--- src/rtl/read_ptr_empty_ctrl_if.sv ---
// Read-side bus of the async FIFO read pointer/empty controller.
// Carries underflow_cnt only when READ_UNDERFLOW_CNT_EN is defined.
interface read_ptr_empty_ctrl_if #(
  parameter int FIFO_DEPTH_BIT = 4,
  parameter int SEL_W          = 1
);
  logic                    r_en;
  logic [FIFO_DEPTH_BIT:0] write_addr_gray;
  logic                    flag_empty;
  logic                    flag_almost_empty;
  logic [FIFO_DEPTH_BIT-1:0] read_addr;
  logic [FIFO_DEPTH_BIT:0] read_addr_gray;
  logic [SEL_W-1:0]        read_sel;
  logic [FIFO_DEPTH_BIT:0] read_level;
  logic                    r_underflow;
`ifdef READ_UNDERFLOW_CNT_EN
  logic [7:0]              underflow_cnt;
`endif

  modport master (
    output r_en,
    output write_addr_gray,
    input  flag_empty,
    input  flag_almost_empty,
    input  read_addr,
    input  read_addr_gray,
    input  read_sel,
    input  read_level,
`ifdef READ_UNDERFLOW_CNT_EN
    input  underflow_cnt,
`endif
    input  r_underflow
  );

  modport slave (
    input  r_en,
    input  write_addr_gray,
    output flag_empty,
    output flag_almost_empty,
    output read_addr,
    output read_addr_gray,
    output read_sel,
    output read_level,
`ifdef READ_UNDERFLOW_CNT_EN
    output underflow_cnt,
`endif
    output r_underflow
  );
endinterface

--- src/rtl/read_ptr_empty_ctrl.sv ---
// Async FIFO read pointer / empty controller with write-pointer CDC.
// Optional saturating underflow counter: define READ_UNDERFLOW_CNT_EN.
module read_ptr_empty_ctrl #(
  parameter int DATAIN_WIDTH    = 16,
  parameter int DATAOUT_WIDTH   = 32,
  parameter int FIFO_DEPTH_BIT  = 4,
  parameter int SYNC_STAGES     = 2,
  parameter int ALMOST_EMPTY_TH = 2
) (
  input logic r_clk,
  input logic r_rst,
  read_ptr_empty_ctrl_if.slave bus
);
  localparam int AW  = FIFO_DEPTH_BIT + 1;
  localparam int MUL = (DATAOUT_WIDTH >= DATAIN_WIDTH) ?
                       DATAOUT_WIDTH / DATAIN_WIDTH : 1;
  localparam int DIV = (DATAIN_WIDTH > DATAOUT_WIDTH) ?
                       DATAIN_WIDTH / DATAOUT_WIDTH : 1;
  localparam int SEL_W = (DIV > 1) ? $clog2(DIV) : 1;

  if (SYNC_STAGES < 2) begin : g_bad_sync
    $error("SYNC_STAGES must be at least 2");
  end

  logic [AW-1:0]    sync_q [SYNC_STAGES];
  logic [AW-1:0]    wr_bin_s;
  logic [AW-1:0]    rd_bin;
  logic [AW-1:0]    rd_nxt;
  logic [AW-1:0]    rd_gray;
  logic [AW-1:0]    level;
  logic [SEL_W-1:0] sub_cnt;
  logic [SEL_W-1:0] sub_nxt;
  logic             empty;
  logic             accept;
  logic             refuse;
  logic             uflow;

  always_ff @(posedge r_clk) begin
    if (r_rst) begin
      for (int i = 0; i < SYNC_STAGES; i++)
        sync_q[i] <= '0;
    end else begin
      sync_q[0] <= bus.write_addr_gray;
      for (int i = 1; i < SYNC_STAGES; i++)
        sync_q[i] <= sync_q[i-1];
    end
  end

  always_comb begin
    wr_bin_s = '0;
    wr_bin_s[AW-1] = sync_q[SYNC_STAGES-1][AW-1];
    for (int i = AW - 2; i >= 0; i--)
      wr_bin_s[i] = wr_bin_s[i+1] ^ sync_q[SYNC_STAGES-1][i];
  end

  assign level  = wr_bin_s - rd_bin;
  assign empty  = (MUL > 1) ? (level < AW'(MUL)) : (level == '0);
  assign accept = bus.r_en && !empty;
  assign refuse = bus.r_en && empty;

  // Downsize walks the sub-word slices before moving to the next RAM word.
  always_comb begin
    rd_nxt  = rd_bin;
    sub_nxt = sub_cnt;
    if (accept) begin
      if (DIV > 1) begin
        if (sub_cnt == SEL_W'(DIV - 1)) begin
          sub_nxt = '0;
          rd_nxt  = rd_bin + AW'(1);
        end else begin
          sub_nxt = sub_cnt + SEL_W'(1);
        end
      end else begin
        rd_nxt = rd_bin + AW'(MUL);
      end
    end
  end

  always_ff @(posedge r_clk) begin
    if (r_rst) begin
      rd_bin  <= '0;
      rd_gray <= '0;
      sub_cnt <= '0;
      uflow   <= 1'b0;
    end else begin
      rd_bin  <= rd_nxt;
      rd_gray <= rd_nxt ^ (rd_nxt >> 1);
      sub_cnt <= sub_nxt;
      uflow   <= uflow | refuse;
    end
  end

`ifdef READ_UNDERFLOW_CNT_EN
  logic [7:0] ucnt;

  always_ff @(posedge r_clk) begin
    if (r_rst)
      ucnt <= '0;
    else if (refuse && ucnt != 8'hFF)
      ucnt <= ucnt + 8'd1;
  end

  assign bus.underflow_cnt = ucnt;
`endif

  assign bus.flag_empty        = empty;
  assign bus.flag_almost_empty = level <= AW'(ALMOST_EMPTY_TH);
  assign bus.read_addr         = rd_bin[FIFO_DEPTH_BIT-1:0];
  assign bus.read_addr_gray    = rd_gray;
  assign bus.read_sel          = (DIV > 1) ? sub_cnt : '0;
  assign bus.read_level        = level;
  assign bus.r_underflow       = uflow;
endmodule
--- src/flat_wrapper.sv ---
// flat-port wrapper written by rule: the top's interface ports become plain ports
module read_ptr_empty_ctrl_flat 
#(
  parameter int DATAIN_WIDTH    = 16,
  parameter int DATAOUT_WIDTH   = 32,
  parameter int FIFO_DEPTH_BIT  = 4,
  parameter int SYNC_STAGES     = 2,
  parameter int ALMOST_EMPTY_TH = 2
)
  (r_clk, r_rst, bus_r_en, bus_write_addr_gray, bus_flag_empty, bus_flag_almost_empty, bus_read_addr, bus_read_addr_gray, bus_read_sel, bus_read_level, bus_r_underflow);
  read_ptr_empty_ctrl_if #(.FIFO_DEPTH_BIT(FIFO_DEPTH_BIT)) bus_i ();
  input logic r_clk;
  input logic r_rst;
  input wire logic [$bits(bus_i.r_en)-1:0] bus_r_en;
  input wire logic [$bits(bus_i.write_addr_gray)-1:0] bus_write_addr_gray;
  output wire logic [$bits(bus_i.flag_empty)-1:0] bus_flag_empty;
  output wire logic [$bits(bus_i.flag_almost_empty)-1:0] bus_flag_almost_empty;
  output wire logic [$bits(bus_i.read_addr)-1:0] bus_read_addr;
  output wire logic [$bits(bus_i.read_addr_gray)-1:0] bus_read_addr_gray;
  output wire logic [$bits(bus_i.read_sel)-1:0] bus_read_sel;
  output wire logic [$bits(bus_i.read_level)-1:0] bus_read_level;
  output wire logic [$bits(bus_i.r_underflow)-1:0] bus_r_underflow;
  assign bus_i.r_en = bus_r_en;
  assign bus_i.write_addr_gray = bus_write_addr_gray;
  assign bus_flag_empty = bus_i.flag_empty;
  assign bus_flag_almost_empty = bus_i.flag_almost_empty;
  assign bus_read_addr = bus_i.read_addr;
  assign bus_read_addr_gray = bus_i.read_addr_gray;
  assign bus_read_sel = bus_i.read_sel;
  assign bus_read_level = bus_i.read_level;
  assign bus_r_underflow = bus_i.r_underflow;
  read_ptr_empty_ctrl #(.DATAIN_WIDTH(DATAIN_WIDTH), .DATAOUT_WIDTH(DATAOUT_WIDTH), .FIFO_DEPTH_BIT(FIFO_DEPTH_BIT), .SYNC_STAGES(SYNC_STAGES), .ALMOST_EMPTY_TH(ALMOST_EMPTY_TH)) u_core (.r_clk(r_clk), .r_rst(r_rst), .bus(bus_i));
endmodule
--- config.mk ---
export PLATFORM = ihp-sg13g2
export DESIGN_NAME = read_ptr_empty_ctrl_flat
export DESIGN_NICKNAME = d
export VERILOG_FILES = /design/src/rtl/read_ptr_empty_ctrl_if.sv /design/src/rtl/read_ptr_empty_ctrl.sv /design/src/flat_wrapper.sv
export SDC_FILE = /design/constraint.sdc
export NUM_CORES = 1
export LEC_CHECK = 0
export ABC_AREA = 1
export BUFFER_PORTS_ARGS = -buffer_cell sg13g2_buf_2
export CAP_MARGIN = 40
export CORE_AREA = 18 18 84 87
export CTS_CLUSTER_SIZE = 8
export DETAILED_ROUTE_END_ITERATION = 10
export DIE_AREA = 0 0 102 105
export PLACE_DENSITY = 0.73
export REMOVE_ABC_BUFFERS = 1
export SLEW_MARGIN = 15
export SYNTH_ARGS = -nofsm -noshare
export SYNTH_HDL_FRONTEND = slang
export SYNTH_SLANG_ARGS = --single-unit
--- constraint.sdc ---
create_clock -name r_clk -period 1.9 [get_ports r_clk]
set_clock_uncertainty 0.1 [all_clocks]
set_input_delay 0.38 -clock r_clk [delete_from_list [all_inputs] [get_ports r_clk]]
set_output_delay 0.38 -clock r_clk [all_outputs]
set_load 0.01 [all_outputs]
# ---- After elaboration in Yosys (flattened, before gate mapping)
# Memories as Yosys holds them, arrays and structs flattened.
# Index checks and enable logic that the tools add are counted.
dict set report classes {
  add_sub_neg 2
  n_lt_le_gt_ge 2
  n_mux 6
  bitwise_logic 8
  n_reduce_logical 3
}
# op count
set op_table {}
lappend op_table {{$mux W5} 3}
lappend op_table {{$add A5 B2 Y5 const B} 1}
lappend op_table {{$le A5 B2 Y1 const B} 1}
lappend op_table {{$lt A5 B2 Y1 const B} 1}
lappend op_table {{$sub A5 B5 Y5} 1}
lappend op_table {{$xor A5 B4 Y5} 1}
lappend op_table {{$xor A1 B1 Y1} 4}
lappend op_table {{$mux W1} 3}
lappend op_table {{$or A1 B1 Y1} 3}
lappend op_table {{$logic_and A1 B1 Y1} 2}
lappend op_table {{$logic_not A1 Y1} 1}
dict set report totals {
  reg_bits 11
  mem_bits_rw 10
  input_bits 8
  out_inout_bits 18
  memories 1
}
# memory words word_bits rd rd_clocked_by_memory_dff wr line
set mem_list {}
lappend mem_list {u_core.sync_q 2 5 2 0 2 read_ptr_empty_ctrl.sv:25} ;# logic [AW-1:0] sync_q [SYNC_STAGES];

# ---- Depth between registers and ports, before layout
# Gate-level depths: netlist of run 1.
# An unclocked memory read counts as a cell.
dict set report logic_depth {
  word_depth 11
  mapped_depth 18
  ltp_nobuf 18
}

# ---- Worst setup path after synthesis of run 1
# No wires, ideal clock.
dict set report synth_timing {
  kind {register to output}
  start {memory u_core.sync_q[0][8] (netlist name)}
  end {output bus_flag_almost_empty}
  arrival_time_ns 1.104
  required_time_ns 1.420
  setup_slack_ns 0.316
  path_stages_with_launch 12
  path_cell_list {dfrbpq_1 nand2_2 nand3_1 nand2_2 nand2b_2 nand3_1 nand2_2 nand2_2 xnor2_1 nor3_1 a21oi_1 nor2_1}
}
# item line
set synth_rtl {}
lappend synth_rtl {{start, declared} read_ptr_empty_ctrl.sv:25}
lappend synth_rtl {{end, declared} flat_wrapper.sv:17} ;# output wire logic [$bits(bus_i.flag_almost_empty)-1:0] bus_flag_almost_empty;

==> summary.txt, run 1 <==
TritonCTS buffer count = 5
Die Ht = 105 µm
IO buf count = 23
CTS tree = done
Slew Limit Fails = 0
Slowest-stage cell, CP = dfrbpq_2
nets = 166
combinational share of power = 19.7%
Avg Synthesized Cell Area = 16.1 µm²
status = completed
Placed Cells = 142
Avg WL per Cell = 16.7 µm
cell count after synthesis = 103
Top delay family on crit path = simple AND/OR/NAND/NOR gates
Die X = 102 µm
RR Endpoint = u_core.bus.read_addr_gray[4]
max-fanout violation count = 0
HPWL after DPL = 2110 µm
relative slew slack = 93.8%
initial antenna violation count = 0
start point of the critical path = u_core.sync_q[0][9]
Clock Latency Late Sink = 190 ps
First-pass DRT Iterations = 4
final worst path period need = 1870 ps
pre-CTS WS = 159 ps
switching pwr = 0.000180 W
core area = 4470 µm²
pwr dens = 398 nW/µm²
Reg2Reg Depth = 17
Worst-Margin Slew = 155 ps
pin count of the biggest net entering global routing = 8
first-pass GRT wire length = 4050 µm
crit-path max FO = 3
CP cell instances = inv_2, nand2_2, nand2_2, nand2_2, nand2_2, nand2b_2, nand3_1, nand2_2, nand2_2, xnor2_1, nor3_2, a21oi_2, nor2_2, buf_2
All-Layer GR Usage = 3.61%
cts hold-fix bufs = 0
P_leak = 153 nW
Hold Crit Class = register to register
Hold Crit Start = u_core.sync_q[0][2]
Int Pwr = 0.000670 W
Starting Density = 37.0%
number of library cell types mapped by synthesis = 24
crit path kind = register to output port
Initial DRC Count = 44
Final period util = 98.2%
final core utilization = 47.7%
Placer Congestion = 0.498
Hold Crit Endpoint = u_core.sync_q[0][7]
# rows = 18
Root Buffer Master = buf_2
setup violators final = 0
Seq/Total Area, Yosys = 53.2%
drc violations = 0
Filler cells = 286
CTS Sinks = 18
Die ar. = 10700 µm²
final hold violation count = 0
Worst Path Buf+Inv = 2
setup_tns = 0 ps
Tap Count = 0
final wirelength = 2640 µm
Post-Layout Cell Count = 158
# IOs = 26
Sequential Power Share = 64.3%
Clk network pwr share = 16.1%
share of layout cells above drive strength 1 = 32.3%
Req. time, crit path = 1420 ps
Yosys reg bits = 18
ANT nets after route = 0
synthesized area = 1660 µm²
Area contributors post-synth = dfrbpq_1 53%, nand2_2 5.9%, nor2b_1 5.5%
diode count = 0
worst hold stages = 1
Critical Path Max Stage Delay = 210 ps
CP Launch Type = register
fmax = 536 MHz
via count = 717
H-tree Lvls = 2
Worst setup EP type = output port
Worst EP arrival = 1390 ps
grt ovf = 0
Max IR drop VDD = 0.00345 V
Ys Warns = 1
Avg Vias per Cell = 4.54
reg2reg setup slack = 180 ps
RR Startpoint = u_core.sync_q[0][9]
Sw Ratio = 21.1%
RSZ-0062 raised after global routing = yes
Yosys top cell area share = 53.2%
vias in the first global route = 697
Clock Tree Buf Depth = 2
MaxCap Viol Count = 0
worst setup margin = 34.6 ps
Worst-path clk slew = 50 ps
critical path's most frequent cell = nand2_2
Area growth, synth to finish = 28.9%
Synth area leader = dfrbpq_1
==> Yosys cell counts <==
library cell  count
xor2_1            2
tielo             1
nor3_2            1
nand4_1           1
nor2b_1          10
nand2b_2          1
inv_1             9
nor2_1            7
nand2_1          10
nand2_2           9
dfrbpq_1         18
inv_4             1
buf_1             4
tiehi             1
o21ai_1           1
nand2b_1          2
inv_2             1
and3_1            2
nand3_1           9
a21oi_1           3
xnor2_1           4
nor3_1            2
and2_1            2
nor2b_2           2
==> power groups by stage <==
| stage | clock network (W) | logic (W) | registers [W] |
|---|---|---|---|
| 6_report | 0.000137 | 0.000167 | 0.000546 |
| 5_1_grt | 0.000159 | 0.000185 | 0.000547 |
| 4_1_cts | 0.000143 | 0.000148 | 0.000546 |
| 3_5_place_dp | 0 | 0.000144 | 0.000553 |
| 3_3_place_gp | 0 | 0.000138 | 0.000553 |
| 2_1_floorplan | 0 | 0.0000828 | 0.000555 |
==> metrics by stage <==
stage | hold slack, ps | power, W | instance area (µm²)
after CTS | 162 | 0.000837 | 2060
after global placement | 149 | 0.000691 | 1980
after floorplan | 143 | 0.000638 | 1760
after global routing | 170 | 0.000891 | 2140
final | 159 | 0.000850 | 2140
after detailed placement | 148 | 0.000698 | 1980
==> cell families after synthesis <==
kind of cell	synth area share (%)
xor gates and xnor gates	5.26
DFF	53.2
buffers and inverters	5.81
and+or+nand+nor	32.6
other	0.876
AOI/OAI and AO/OA	2.19
==> cells in the final DEF (no fill, tap or decap), drive strengths merged <==
cell,count
nor2,7
and3,2
nand2,19
xnor2,4
buf,39
dfrbpq,18
nand3,9
nand2b,3
tielo,2
nor3,3
tiehi,18
nor2b,12
xor2,2
inv,13
a21oi,3
nand4,1
o21ai,1
and2,2
==> flip-flops by register name, indices dropped and copies added, names as in the netlist <==
name,count
u_core.sync_q,10
u_core.bus.read_addr_gray,5
u_core.rd_bin,2
u_core.bus.r_underflow,1
==> layout make-up <==
cell class              count  area, µm²  share of cell area [%]
clock buffers               5       45.4                    2.12
clock inverters             2       10.9                   0.510
inverters                  11       67.1                    3.14
multi-input cells          68        691                    32.4
flip-flops and latches     18        885                    41.5
tie cells                  20        145                    6.80
repair buffers             34        290                    13.6
==> per-layer routing <==
metal   track usage (%)  vias up  routed length, µm
Metal1                -      420                  -
Metal2             10.5      289               1620
Metal3             4.81        8                979
Metal4                0        0                 39
Metal5                0        -                  0
==> repair_timing <==
action / CTS / global route
pin swaps: 1 / 7
gates resized for setup: 2 / 6
setup buffers: 3 / 6
setup endpoints to repair: 2 / 4
gates cloned: 0 / 0
==> worst max path at each step <==
stage | to | slack [ps] | cells past startpoint
after detailed placement | bus_flag_almost_empty | 160 | 14
after CTS | bus_flag_almost_empty | 8 | 13
after global routing | bus_flag_almost_empty | -130 | 13
after global placement | bus_flag_empty | 240 | 13
final | bus_flag_almost_empty | 30 | 14
after floorplan | bus_flag_almost_empty | 320 | 11
No activity file was read; power rests on OpenSTA's default activity.
==> run 2, diff against run 1 <==
Settings changed: CTS_CLUSTER_SIZE 8 to default, PLACE_DENSITY 0.73 to 0.66.
==> run 2 against run 1 <==
Net effect: clock power hardly changed; core utilization down 0.65 points; critical endpoint unchanged; wire length down 5.4%; cell area decreased by 1.4%.
==> summary.txt, run 2 (synthesis results as in run 1) <==
ANT nets after route = 0
nets = 164
MaxCap Viol Count = 0
Hold Crit Class = register to register
Placed Area = 1980 µm²
cell area after layout = 2110 µm²
pin count of the biggest net entering global routing = 8
Die ar. = 10700 µm²
setup violators final = 0
crit-path max FO = 3
Req. time, crit path = 1420 ps
Slew Limit Fails = 0
Worst setup EP type = output port
diode count = 0
First-pass DRT Iterations = 3
H-tree Lvls = 2
Initial DRC Count = 39
first-pass GRT wire length = 4210 µm
vias in the first global route = 749
setup_tns = 0 ps
CP Launch Type = register
Clock Tree Buf Depth = 2
Clock Latency Late Sink = 190 ps
CTS Sinks = 18
Largest Register = u_core.sync_q
CTS tree = done
Avg WL per Cell = 16.0 µm
Placer Congestion = 0.528
Filler cells = 268
relative slew slack = 94.1%
P_leak = 157 nW
Worst-path clk slew = 50 ps
final wirelength = 2500 µm
Metal3 Wirelength = 1060 µm
Metal4 routed WL = 24 µm
grt ovf = 0
core area = 4470 µm²
IO buf count = 23
max-fanout violation count = 0
HPWL after DPL = 2050 µm
Metal2 Wirelength = 1410 µm
Die X = 102 µm
worst setup margin = 60.1 ps
final hold violation count = 0
final worst path period need = 1840 ps
All-Layer GR Usage = 3.71%
crit path kind = register to output port
Area growth, synth to finish = 27.2%
Starting Density = 37.0%
most frequent cells in the layout = 28 x buf_2, 18 x tiehi, 16 x dfrbpq_1
RSZ-0062 raised after global routing = yes
Tap Count = 0
Largest register FFs = 10
Avg Vias per Cell = 4.50
Worst-Margin Slew = 147 ps
commonest non-fill, non-tap cell in the layout = buf_2
Max IR drop VDD = 0.00248 V
TritonCTS buffer count = 5
via count = 702
drc violations = 0
Worst EP arrival = 1360 ps
final core utilization = 47.1%
Root Buffer Master = buf_2
pwr dens = 396 nW/µm²
status = completed
fmax = 544 MHz
share of layout cells above drive strength 1 = 30.8%
# rows = 18
# IOs = 26
Die Ht = 105 µm
pre-CTS WS = 184 ps
initial antenna violation count = 0
Final period util = 96.8%
==> run 2: cell types whose count changed in the layout (fill, tap and decap cells not counted) <==
cell / before / now
nand2_1: 9 / 8
nor2_1: 6 / 7
a21oi_1: 2 / 3
nor3_2: 3 / 2
nor3_1: 0 / 1
nor2_2: 1 / 0
nand2_2: 10 / 11
buf_2: 29 / 28
a21oi_2: 1 / 0
buf_1: 10 / 9
==> run 2: layout make-up <==
| class | instances | area, µm² | share of cell area, % |
|---|---|---|---|
| clock inverter | 2 | 10.9 | 0.517 |
| multi-input combinational | 68 | 679 | 32.2 |
| clock buffer | 5 | 45.4 | 2.15 |
| tie | 20 | 145 | 6.89 |
| sequential | 18 | 885 | 42.0 |
| timing repair buffer | 32 | 274 | 13.0 |
| inverter | 11 | 67.1 | 3.19 |
==> run 2: worst max-delay path, stage by stage, from the launching register on <==
cell and delay [ps]:
dfrbpq_2 210, inv_2 30, nand2_2 40, nand2_2 60
nand2_2 40, nand2_2 70, nand2b_2 40, nand3_1 110
nand2_2 60, nand2_2 70, xnor2_1 130, nor3_2 80
a21oi_1 70, nor2_1 60, buf_2 90
==> run 2: metrics by stage <==
step,std cells,hold slack [ps],total power [W]
3_3_place_gp,142,149,0.000692
2_1_floorplan,117,143,0.000638
6_report,156,160,0.000834
5_1_grt,156,176,0.000880
4_1_cts,152,164,0.000834
3_5_place_dp,142,150,0.000695
==> run 2: what timing repair did <==
action / in CTS / in global routing
hold buffers: 0 / 0
resized for setup: 0 / 5
endpoints found under the setup margin: 2 / 6
setup buffers: 3 / 4
pin swaps: 2 / 2
==> run 2: path summary, 6_finish.rpt <==
check                       from                           end  slack (ps)  cells past startpoint
max reg2reg  u_core.sync_q[0][9]  u_core.bus.read_addr_gray[3]         200                     18
min reg2reg  u_core.sync_q[0][4]           u_core.sync_q[0][9]         160                      1
min          u_core.sync_q[0][4]           u_core.sync_q[0][9]         160                      1
max          u_core.sync_q[0][9]         bus_flag_almost_empty          60                     14
==> run 2: per-layer routing <==
metal | vias up | share of wire, % | track usage (%)
Metal5 | - | 0 | 0
Metal2 | 278 | 57 | 10.1
Metal1 | 418 | - | -
Metal3 | 6 | 42 | 5.48
Metal4 | 0 | 0.96 | 0
==> run 2: power by group <==
group	internal [W]	total, W	switching, W
sequential	0.000537	0.000546	0.00000929
combinational	0.0000716	0.000154	0.0000820
clock	0.0000553	0.000134	0.0000788
total	0.000664	0.000834	0.000170
